## src/rtl/quad_pkg.sv

```systemverilog
// Shared encodings and helpers for the quadrature pulse counter.
package quad_pkg;

   localparam int unsigned DEF_COUNT_W    = 16;
   localparam int unsigned DEF_SPEED_W    = 8;
   localparam int unsigned DEF_FILTER_LEN = 3;

   // Encoded as {A,B}
   typedef enum logic [1:0] {
      S00 = 2'b00,
      S01 = 2'b01,
      S10 = 2'b10,
      S11 = 2'b11
   } quad_state_e;

   typedef enum logic [1:0] {
      STEP_NONE = 2'd0,
      STEP_FWD  = 2'd1,
      STEP_REV  = 2'd2
   } step_e;

   function automatic quad_state_e fwd_next(input quad_state_e s);
      case (s)
         S00:     return S10;
         S10:     return S11;
         S11:     return S01;
         default: return S00;
      endcase
   endfunction

   function automatic step_e decode_step(input quad_state_e prev, input quad_state_e cur);
      if (cur == fwd_next(prev)) return STEP_FWD;
      if (prev == fwd_next(cur)) return STEP_REV;
      return STEP_NONE;
   endfunction

endpackage

```

## src/rtl/quad_input_filter.sv

```systemverilog
// Two-flop synchroniser with an optional stable-sample glitch filter,
// enabled by defining QUAD_GLITCH_FILTER_EN.
module quad_input_filter
   import quad_pkg::*;
#(
   parameter int unsigned FILTER_LEN = DEF_FILTER_LEN
) (
   input  logic i_clk,
   input  logic i_rst_n,
   input  logic i_in,
   output logic o_level
);

   logic [1:0] r_sync;

   always_ff @(posedge i_clk or negedge i_rst_n) begin
      if (!i_rst_n) r_sync <= 2'b00;
      else          r_sync <= {r_sync[0], i_in};
   end

`ifdef QUAD_GLITCH_FILTER_EN
   logic [3:0] r_cnt;
   logic       r_level;

   // Counts consecutive samples that disagree with the accepted level.
   always_ff @(posedge i_clk or negedge i_rst_n) begin
      if (!i_rst_n) begin
         r_cnt   <= 4'd0;
         r_level <= 1'b0;
      end else if (r_sync[1] == r_level) begin
         r_cnt <= 4'd0;
      end else if (r_cnt == 4'(FILTER_LEN - 1)) begin
         r_level <= r_sync[1];
         r_cnt   <= 4'd0;
      end else begin
         r_cnt <= r_cnt + 4'd1;
      end
   end

   assign o_level = r_level;
`else
   // FILTER_LEN has no effect in this build.
   if (FILTER_LEN > 15) begin : g_filter_len_ignored
   end

   assign o_level = r_sync[1];
`endif

endmodule

```

## src/rtl/quad_pulse_counter.sv

```systemverilog
// Quadrature encoder decoder: X1/X4 position count, windowed signed speed, sticky error.
// Define QUAD_GLITCH_FILTER_EN to add the input glitch filter.
module quad_pulse_counter
   import quad_pkg::*;
#(
   parameter int unsigned COUNT_W    = DEF_COUNT_W,
   parameter int unsigned SPEED_W    = DEF_SPEED_W,
   parameter bit          FWD        = 1'b1,
   parameter int unsigned FILTER_LEN = DEF_FILTER_LEN
) (
   input  logic               i_clk,
   input  logic               i_rst_n,
   input  logic               i_en,
   input  logic               i_enc_a,
   input  logic               i_enc_b,
   input  logic               i_mode,
   input  logic               i_clear,
   input  logic               i_speed_interval_pulse,
   output logic [COUNT_W-1:0] o_count,
   output logic [SPEED_W-1:0] o_speed_count,
   output logic               o_dir_out,
   output logic               o_valid,
   output logic               o_err
);

   logic [1:0] r_rst_sync;
   logic       w_rst_n;

   // Assert asynchronously, release on the clock.
   always_ff @(posedge i_clk or negedge i_rst_n) begin
      if (!i_rst_n) r_rst_sync <= 2'b00;
      else          r_rst_sync <= {r_rst_sync[0], 1'b1};
   end

   assign w_rst_n = r_rst_sync[1];

   logic w_a;
   logic w_b;

   quad_input_filter #(.FILTER_LEN(FILTER_LEN)) u_filt_a (
      .i_clk   (i_clk),
      .i_rst_n (w_rst_n),
      .i_in    (i_enc_a),
      .o_level (w_a)
   );

   quad_input_filter #(.FILTER_LEN(FILTER_LEN)) u_filt_b (
      .i_clk   (i_clk),
      .i_rst_n (w_rst_n),
      .i_in    (i_enc_b),
      .o_level (w_b)
   );

   quad_state_e               r_prev;
   quad_state_e               w_cur;
   step_e                     w_step;
   logic                      w_illegal;
   logic signed [SPEED_W:0]   w_delta;
   logic signed [SPEED_W:0]   w_sum;
   logic signed [SPEED_W-1:0] w_acc_sat;
   logic signed [SPEED_W-1:0] r_acc;
   logic signed [SPEED_W-1:0] r_speed;
   logic [COUNT_W-1:0]        r_count;
   logic                      r_dir;
   logic                      r_valid;
   logic                      r_err;

   always_comb begin
      w_cur     = quad_state_e'({w_a, w_b});
      w_illegal = (r_prev[1] ^ w_cur[1]) & (r_prev[0] ^ w_cur[0]);
      w_step    = decode_step(r_prev, w_cur);
      // X1 keeps only steps taken on a rising A
      if (!i_mode && !(!r_prev[1] && w_cur[1])) w_step = STEP_NONE;
   end

   always_comb begin
      w_delta = '0;
      case (w_step)
         STEP_FWD: w_delta = (SPEED_W+1)'(1);
         STEP_REV: w_delta = '1;
         default:  w_delta = '0;
      endcase
      w_sum = {r_acc[SPEED_W-1], r_acc} + w_delta;
      if (w_sum[SPEED_W] != w_sum[SPEED_W-1]) begin
         w_acc_sat = w_sum[SPEED_W] ? {1'b1, {(SPEED_W-1){1'b0}}} : {1'b0, {(SPEED_W-1){1'b1}}};
      end else begin
         w_acc_sat = w_sum[SPEED_W-1:0];
      end
   end

   always_ff @(posedge i_clk or negedge w_rst_n) begin
      if (!w_rst_n) begin
         r_prev  <= S00;
         r_count <= '0;
         r_acc   <= '0;
         r_speed <= '0;
         r_dir   <= FWD;
         r_valid <= 1'b0;
         r_err   <= 1'b0;
      end else begin
         r_prev  <= w_cur;
         r_valid <= i_en & ~i_clear & (w_step != STEP_NONE);

         if (i_speed_interval_pulse) begin
            r_speed <= w_acc_sat;
            r_acc   <= '0;
         end else if (i_clear) begin
            r_acc <= '0;
         end else begin
            r_acc <= w_acc_sat;
         end

         if (i_clear) begin
            r_count <= '0;
            r_err   <= 1'b0;
         end else begin
            if (w_step == STEP_FWD) begin
               r_count <= r_count + COUNT_W'(1);
               r_dir   <= FWD;
            end else if (w_step == STEP_REV) begin
               r_count <= r_count - COUNT_W'(1);
               r_dir   <= ~FWD;
            end
            if (w_illegal) r_err <= 1'b1;
         end
      end
   end

   assign o_count       = r_count;
   assign o_speed_count = r_speed;
   assign o_dir_out     = r_dir;
   assign o_valid       = r_valid;
   assign o_err         = r_err;

endmodule

```

## config.mk

```make
export PLATFORM = ihp-sg13g2
export DESIGN_NAME = quad_pulse_counter
export DESIGN_NICKNAME = d
export VERILOG_FILES = /design/src/rtl/quad_pkg.sv /design/src/rtl/quad_input_filter.sv /design/src/rtl/quad_pulse_counter.sv
export SDC_FILE = /design/constraint.sdc
export NUM_CORES = 1
export LEC_CHECK = 0
export ABC_AREA = 1
export BUFFER_PORTS_ARGS = -buffer_cell sg13g2_buf_1
export CORE_ASPECT_RATIO = 1.75
export CORE_MARGIN = 22
export CORE_UTILIZATION = 39
export CTS_CLUSTER_DIAMETER = 100
export DETAILED_ROUTE_END_ITERATION = 6
export PLACE_DENSITY = 0.65
export RECOVER_POWER = 25
export REMOVE_ABC_BUFFERS = 1
export SLEW_MARGIN = 25
export SYNTH_ARGS = -nofsm -noshare
export SYNTH_HDL_FRONTEND = slang
export SYNTH_HIERARCHICAL = 1
export SYNTH_SLANG_ARGS = --single-unit
export TNS_END_PERCENT = 1
```

## constraint.sdc

```tcl
create_clock -name i_clk -period 3.4 [get_ports i_clk]
set_input_delay 0.68 -clock i_clk [delete_from_list [all_inputs] [get_ports i_clk]]
set_output_delay 0.68 -clock i_clk [all_outputs]
set_load 0.05 [all_outputs]
```

==> flow_metrics.env, run 1 <==
export IMPL_status="completed"
export IMPL_io_pins=35
export IMPL_drive_gt1_share_pct=9.12
export IMPL_diodes=0
export IMPL_track_usage_pct=5.05
export IMPL_synthTopCellsByArea="dfrbpq_1 (48%), nor2_1 (8.4%), nand2_1 (6.3%)"
export IMPL_slowest_stage="nand3_1"
export IMPL_ant_nets=0
export IMPL_final_cell_count_no_fill=362
export IMPL_die_w_um=124
export IMPL_min_from="u_filt_a/r_sync[0]$_DFF_PN0_"
export IMPL_post_place_cells=348
export IMPL_core_um2=10800
export IMPL_cts_sinks=43
export IMPL_netlist_top_cells_count="nor2_1 (51), dfrbpq_1 (43), nand2_1 (38)"
export IMPL_h_tree_depth=3
export IMPL_clk_latency_ns=0.23
export IMPL_row_count=36
export IMPL_area_growth_syn_to_layout_pct=10.5
export IMPL_yosysUniqueCellTypes=28
export IMPL_dp_hpwl_um=6230
export IMPL_r2r_slack_ns=1.13
export IMPL_skew_ns=0.00505
export IMPL_drt_wirelength_per_cell_um=21.6
export IMPL_top_layer="Metal4"
export IMPL_cp_cell_sequence="buf_1 > nand2b_2 > nand3_1 > inv_8 > buf_1 > nand2_1 > nand2_2 > inv_2 > a21oi_2 > inv_1 > a21oi_2 > inv_2 > a21oi_2 > nand2_1 > o21ai_1 > nand2_2 > nor2_2 > a21oi_2 > a21oi_1"
export IMPL_cp_start_kind="primary input"
export IMPL_syn_area_um2=4390
export IMPL_cts_resized_gates=0
export IMPL_holdPathStages=0
export IMPL_worst_slack_ns=0.959
export IMPL_cts_tree="done"
export IMPL_metal3RoutedLength_um=2980
export IMPL_vias_per_cell=5.51
export IMPL_vdd_ir_drop_worst_mv=4.62
export IMPL_cp_max_fo=8
export IMPL_yosysMostFrequentCell="nor2_1"
export IMPL_first_pass_iters=4
export IMPL_drv_fanout=0
export IMPL_hold_class="reg2reg"
export IMPL_cts_buffers_inserted=9
export IMPL_antenna_found_initial=0
export IMPL_portBuffers=34
export IMPL_finalCriticalPeriod_ns=2.44
export IMPL_max_freq_mhz=410
export IMPL_first_global_vias=2005
export IMPL_place_ws_ns=0.726
export IMPL_fin_nets=367
export IMPL_synth_seq_area_share_pct=48.0
export IMPL_die_area_um2=22900
export IMPL_worst_pin_slew_ns=0.428
export IMPL_wl_metal2_um=4670
export IMPL_vias=1995
export IMPL_synth_warnings=5
export IMPL_fillers=697
export IMPL_crit_arrival_ns=2.54
export IMPL_slew_viol_final=0
export IMPL_ys_ff_latch=43
export IMPL_max_stage_delay_ns=0.36
export IMPL_power_density_nw_per_um2=310
export IMPL_total_power_w=0.00150
export IMPL_drt_wl_total_um=7840
export IMPL_r2r_cells=18
export IMPL_avgSynthCellArea_um2=14.4
export IMPL_drtIter0Drc=72
export IMPL_fin_crit_sh_pct=71.8
export IMPL_p_leak_nw=388
export IMPL_synth_cells=305
export IMPL_cts_setup_buffers=0
export IMPL_yosysTopAreaCellShare_pct=48.0
export IMPL_place_gp_congestion=0.502
export IMPL_grt_max_degree=9
export IMPL_grt_pass1_wl_um=12700
export IMPL_hold_path_end="u_filt_a/r_sync[1]$_DFF_PN0_"
export IMPL_maxSlewHeadroom_pct=82.9
export IMPL_synth_top_flop_cell="dfrbpq_1"
export IMPL_holdBufCountCts=0
export IMPL_drc=0
export IMPL_fin_util_pct=44.8
export IMPL_crit_top_cell="a21oi_2"
export IMPL_initial_core_util_pct=40.5
export IMPL_rr_endpoint="o_speed_count[2]$_DFFE_PN0P_"
export IMPL_clk_pin_slew_ns=0.04
export IMPL_tns_ns=0
export IMPL_die_y_um=184
export IMPL_rr_startpoint="u_filt_a/r_sync[1]$_DFF_PN0_"
export IMPL_endpoint_kind="flop"
export IMPL_rsz0062_at_grt="no"
export IMPL_wl_metal4_um=181
export IMPL_maxCapViolations=0
export IMPL_yosysTopAreaCell="dfrbpq_1"
export IMPL_crit_type="in2reg"
export IMPL_grt_overflow=0
export IMPL_required_ns=3.50
export IMPL_clk_path_buf_depth=2
export IMPL_cts_root_buf="buf_4"
export IMPL_nWellTaps=0
export IMPL_finalSetupViolations=0
export IMPL_hold_viol=0
[layout by cell type (no fill, tap or decap)]
cell type,instances
nand2_1,38
nand2b_2,1
xnor2_1,15
nor3_1,1
inv_8,1
tiehi,1
a21oi_2,10
and2_1,1
nand3b_1,1
o21ai_1,29
nand3_1,19
nand4_1,1
xor2_1,4
nor2b_2,1
nor2_1,51
buf_1,50
dfrbpq_1,43
nand2b_1,6
nand2_2,6
nor2b_1,2
a221oi_1,1
a21oi_1,21
buf_4,9
inv_2,2
inv_1,42
nor2_2,3
a21o_1,3
[area by class of cell]
cell class              instances  area [µm²]  area share, %
clock inverters                 5        27.2          0.561
flip-flops and latches         43        2110           43.4
multi-input cells             214        1980           40.9
clock buffers                   9         131           2.69
tie cells                       1        7.26          0.150
inverters                      40         234           4.82
repair buffers                 50         363           7.48
[critical path: cells and delay by family]
kind | cells | cell delay [ns]
AO/OA/AOI/OAI | 6 | 0.48
buffers and inverters | 6 | 0.39
AND/OR/NAND/NOR | 7 | 0.99
[flip-flops by register name, indices dropped and copies added (netlist names)]
register / flops
o_count: 16
o_dir_out: 1
o_err: 1
o_speed_count: 8
o_valid: 1
r_acc: 8
r_prev: 2
r_rst_sync: 2
u_filt_a/r_sync: 2
u_filt_b/r_sync: 2
[where the power goes]
| group | total [W] | internal, W | switching (W) |
|---|---|---|---|
| Combinational | 0.000470 | 0.000135 | 0.000335 |
| Sequential | 0.000817 | 0.000779 | 0.0000378 |
| Clock | 0.000217 | 0.000102 | 0.000115 |
| Total | 0.00150 | 0.00102 | 0.000488 |
[worst max path at each step]
| stage | start | to | slack (ns) | cells past startpoint |
|---|---|---|---|---|
| finish | i_mode | o_speed_count[2]$_DFFE_PN0P_ | 0.96 | 19 |
| global route | i_mode | o_speed_count[2]$_DFFE_PN0P_ | 0.74 | 18 |
| CTS | i_mode | o_speed_count[2]$_DFFE_PN0P_ | 0.96 | 19 |
| detailed placement | i_mode | o_speed_count[2]$_DFFE_PN0P_ | 0.73 | 19 |
| global placement | i_mode | o_speed_count[6]$_DFFE_PN0P_ | 0.80 | 19 |
| floorplan | i_mode | o_speed_count[0]$_DFFE_PN0P_ | 1.02 | 17 |
[kinds of logic (layout without fill, tap and decap cells)]
kind of cell,after synthesis,count (layout),synth area share [%]
buffers and inverters,47,104,6.69
AND/OR/NAND/NOR,131,131,24.1
flip-flops,43,43,48.0
other,1,1,0.165
AO/OA/AOI/OAI,64,64,14.8
XOR/XNOR,19,19,6.28
[layer usage]
layer   up-vias  global-route usage [%]
Metal2      835                    14.7
Metal4        0                   0.167
Metal5        -                       0
Metal3       36                    6.48
Metal1     1124                       -
[per-stage QoR]
step,hold slack [ns],cell area (µm²)
2_1_floorplan,0.184,4330
3_3_place_gp,0.185,4700
3_5_place_dp,0.186,4700
4_1_cts,0.200,4850
5_1_grt,0.205,4850
6_report,0.198,4850
No activity file was read; power rests on OpenSTA's default activity.
==> inputs of run 2 (changes only) <==
==> constraint.sdc (replaced) <==
create_clock -name i_clk -period 2.35 [get_ports i_clk]
set_input_delay 0.47 -clock i_clk [delete_from_list [all_inputs] [get_ports i_clk]]
set_output_delay 0.47 -clock i_clk [all_outputs]
set_load 0.05 [all_outputs]
==> run 2 against run 1 <==
Effect of this change: clock power increased by 48%; sequential power is 46% higher; cell area is 0.30% higher; critical path depth rose by 4; final cell count increased by 0.28%; count of clock-buffer cells in the layout is the same; critical path type unchanged; critical endpoint is now o_count[15]$_DFFE_PN0P_.
==> flow_metrics.env, run 2 (synthesis results as in run 1) <==
export IMPL_grt_overflow=0
export IMPL_finalCriticalPeriod_ns=2.03
export IMPL_first_global_vias=2050
export IMPL_die_w_um=124
export IMPL_cts_resized_gates=0
export IMPL_cts_root_buf="buf_4"
export IMPL_die_y_um=184
export IMPL_power_switching_share_pct=33.1
export IMPL_p_int_w=0.00147
export IMPL_pwr_share_seq_pct=54.0
export IMPL_drv_fanout=0
export IMPL_die_area_um2=22900
export IMPL_nWellTaps=0
export IMPL_worst_slack_ns=0.318
export IMPL_wl_metal4_um=166
export IMPL_cts_tree="done"
export IMPL_diodes=0
export IMPL_place_ws_ns=0.0770
export IMPL_p_leak_nw=387
export IMPL_cts_setup_buffers=0
export IMPL_dp_hpwl_um=6580
export IMPL_max_freq_mhz=492
export IMPL_crit_buf_inv=3
export IMPL_area_growth_syn_to_layout_pct=10.8
export IMPL_maxSlewHeadroom_pct=89.9
export IMPL_ant_nets=0
export IMPL_hold_viol=0
export IMPL_cp_cell_sequence="buf_1 > nand2b_2 > nand2_1 > nor2_2 > buf_2 > nor2_1 > inv_1 > nand2_1 > nand3_1 > nand2_2 > nand2_1 > nand2_2 > nand3_1 > nand2_1 > nand3_1 > nand2_2 > nand2_1 > nand2_1 > nand4_1 > nand2_1 > nand2_1 > nand3_1 > nand2_1"
export IMPL_antenna_found_initial=0
export IMPL_r2r_cells=24
export IMPL_drt_wl_total_um=8400
export IMPL_place_area_um2=4710
export IMPL_register_area_um2=2110
export IMPL_p_switching_w=0.000727
export IMPL_power_density_nw_per_um2=452
export IMPL_finalSetupViolations=0
export IMPL_holdPathStages=0
export IMPL_multi_input_area_um2=1980
export IMPL_layout_commonest_cell="nor2_1"
export IMPL_vdd_ir_drop_worst_mv=2.78
export IMPL_io_pins=35
export IMPL_crit_top_cell="nand2_1"
export IMPL_required_ns=2.47
export IMPL_pwr_share_comb_pct=31.3
export IMPL_finalInstanceArea_um2=4870
export IMPL_cts_sinks=43
export IMPL_vias_per_cell=5.72
export IMPL_holdBufCountCts=0
export IMPL_h_tree_depth=3
export IMPL_drive_gt1_share_pct=10.2
export IMPL_place_gp_congestion=0.504
export IMPL_maxCapViolations=0
export IMPL_r2r_slack_ns=0.33
export IMPL_grt_pass1_wl_um=13000
export IMPL_core_um2=10800
export IMPL_drc=0
export IMPL_portBuffers=34
export IMPL_tns_ns=0
export IMPL_crit_type="in2reg"
export IMPL_rsz0062_at_grt="no"
export IMPL_clk_path_buf_depth=2
export IMPL_vias=2077
export IMPL_worst_pin_slew_ns=0.254
export IMPL_crit_family="simple AND/OR/NAND/NOR gates"
export IMPL_wl_metal2_um=5080
export IMPL_fin_nets=368
export IMPL_layout_common_cells="nor2_1 (51), buf_1 (47), dfrbpq_1 (43)"
export IMPL_endpoint_kind="flop"
export IMPL_grt_max_degree=9
export IMPL_crit_arrival_ns=2.15
export IMPL_status="completed"
export IMPL_slew_viol_final=0
export IMPL_fin_crit_sh_pct=86.5
export IMPL_drtIter0Drc=112
export IMPL_rr_startpoint="r_prev[1]$_DFF_PN0_"
export IMPL_cp_max_fo=8
export IMPL_rr_endpoint="o_count[15]$_DFFE_PN0P_"
export IMPL_min_from="u_filt_b/r_sync[0]$_DFF_PN0_"
export IMPL_fillers=697
export IMPL_row_count=36
export IMPL_first_pass_iters=4
export IMPL_cts_buffers_inserted=9
export IMPL_hold_class="reg2reg"
export IMPL_clk_pin_slew_ns=0.05
export IMPL_metal3RoutedLength_um=3150
export IMPL_cp_start_kind="primary input"
export IMPL_skew_ns=0.00845
export IMPL_fin_util_pct=44.9
export IMPL_slowest_stage="nand4_1"
export IMPL_clk_latency_ns=0.23
export IMPL_track_usage_pct=5.25
export IMPL_initial_core_util_pct=40.5
export IMPL_max_stage_delay_ns=0.14
export IMPL_largest_register_ffs=16
export IMPL_pwr_share_clk_pct=14.6
export IMPL_hold_path_end="u_filt_b/r_sync[1]$_DFF_PN0_"
export IMPL_drt_wirelength_per_cell_um=23.1
## run 2: changes by cell type in the layout (fill, tap and decap cells not counted), sizes merged
cell,delta
buf,+1
## run 2: how the worst max path moves through the flow
| stage | from | to | slack [ns] | cells after the start |
|---|---|---|---|---|
| after floorplan | i_mode | o_speed_count[0]$_DFFE_PN0P_ | 0.18 | 17 |
| after detailed placement | i_mode | o_count[14]$_DFFE_PN0P_ | 0.08 | 23 |
| final | i_mode | o_count[15]$_DFFE_PN0P_ | 0.32 | 23 |
| after CTS | r_prev[1]$_DFF_PN0_ | o_count[15]$_DFFE_PN0P_ | 0.28 | 24 |
| after global routing | r_prev[1]$_DFF_PN0_ | o_count[15]$_DFFE_PN0P_ | 0.04 | 24 |
| after global placement | i_mode | o_count[15]$_DFFE_PN0P_ | 0.09 | 23 |
## run 2: final cells by class
cell class | count | share of cell area [%]
Sequential cell | 43 | 43.3
Clock buffer | 9 | 2.68
Multi-Input combinational cell | 214 | 40.8
Clock inverter | 5 | 0.559
Timing Repair Buffer | 51 | 7.75
Inverter | 40 | 4.81
Tie cell | 1 | 0.149
## run 2: stage by stage
| stage | hold WS, ns | power (W) | std cells |
|---|---|---|---|
| final | 0.196 | 0.00220 | 363 |
| after global routing | 0.201 | 0.00232 | 363 |
| after CTS | 0.196 | 0.00221 | 363 |
| after detailed placement | 0.184 | 0.00189 | 349 |
| after global placement | 0.184 | 0.00188 | 349 |
| after floorplan | 0.184 | 0.00171 | 298 |
## run 2: layer usage
layer / vias up / share of wire, % / GRT usage [%]
Metal3: 23 / 38 / 7.04
Metal2: 937 / 60 / 15.1
Metal5: - / 0 / 0
Metal4: 0 / 2.0 / 0
Metal1: 1117 / - / -
## run 2: power by group through the flow
stage	sequential (W)	clock [W]	combinational (W)
after detailed placement	0.00120	0	0.000685
after global routing	0.00120	0.000358	0.000762
after floorplan	0.00134	0	0.000374
final	0.00119	0.000322	0.000689
after global placement	0.00120	0	0.000678
after CTS	0.00119	0.000330	0.000691
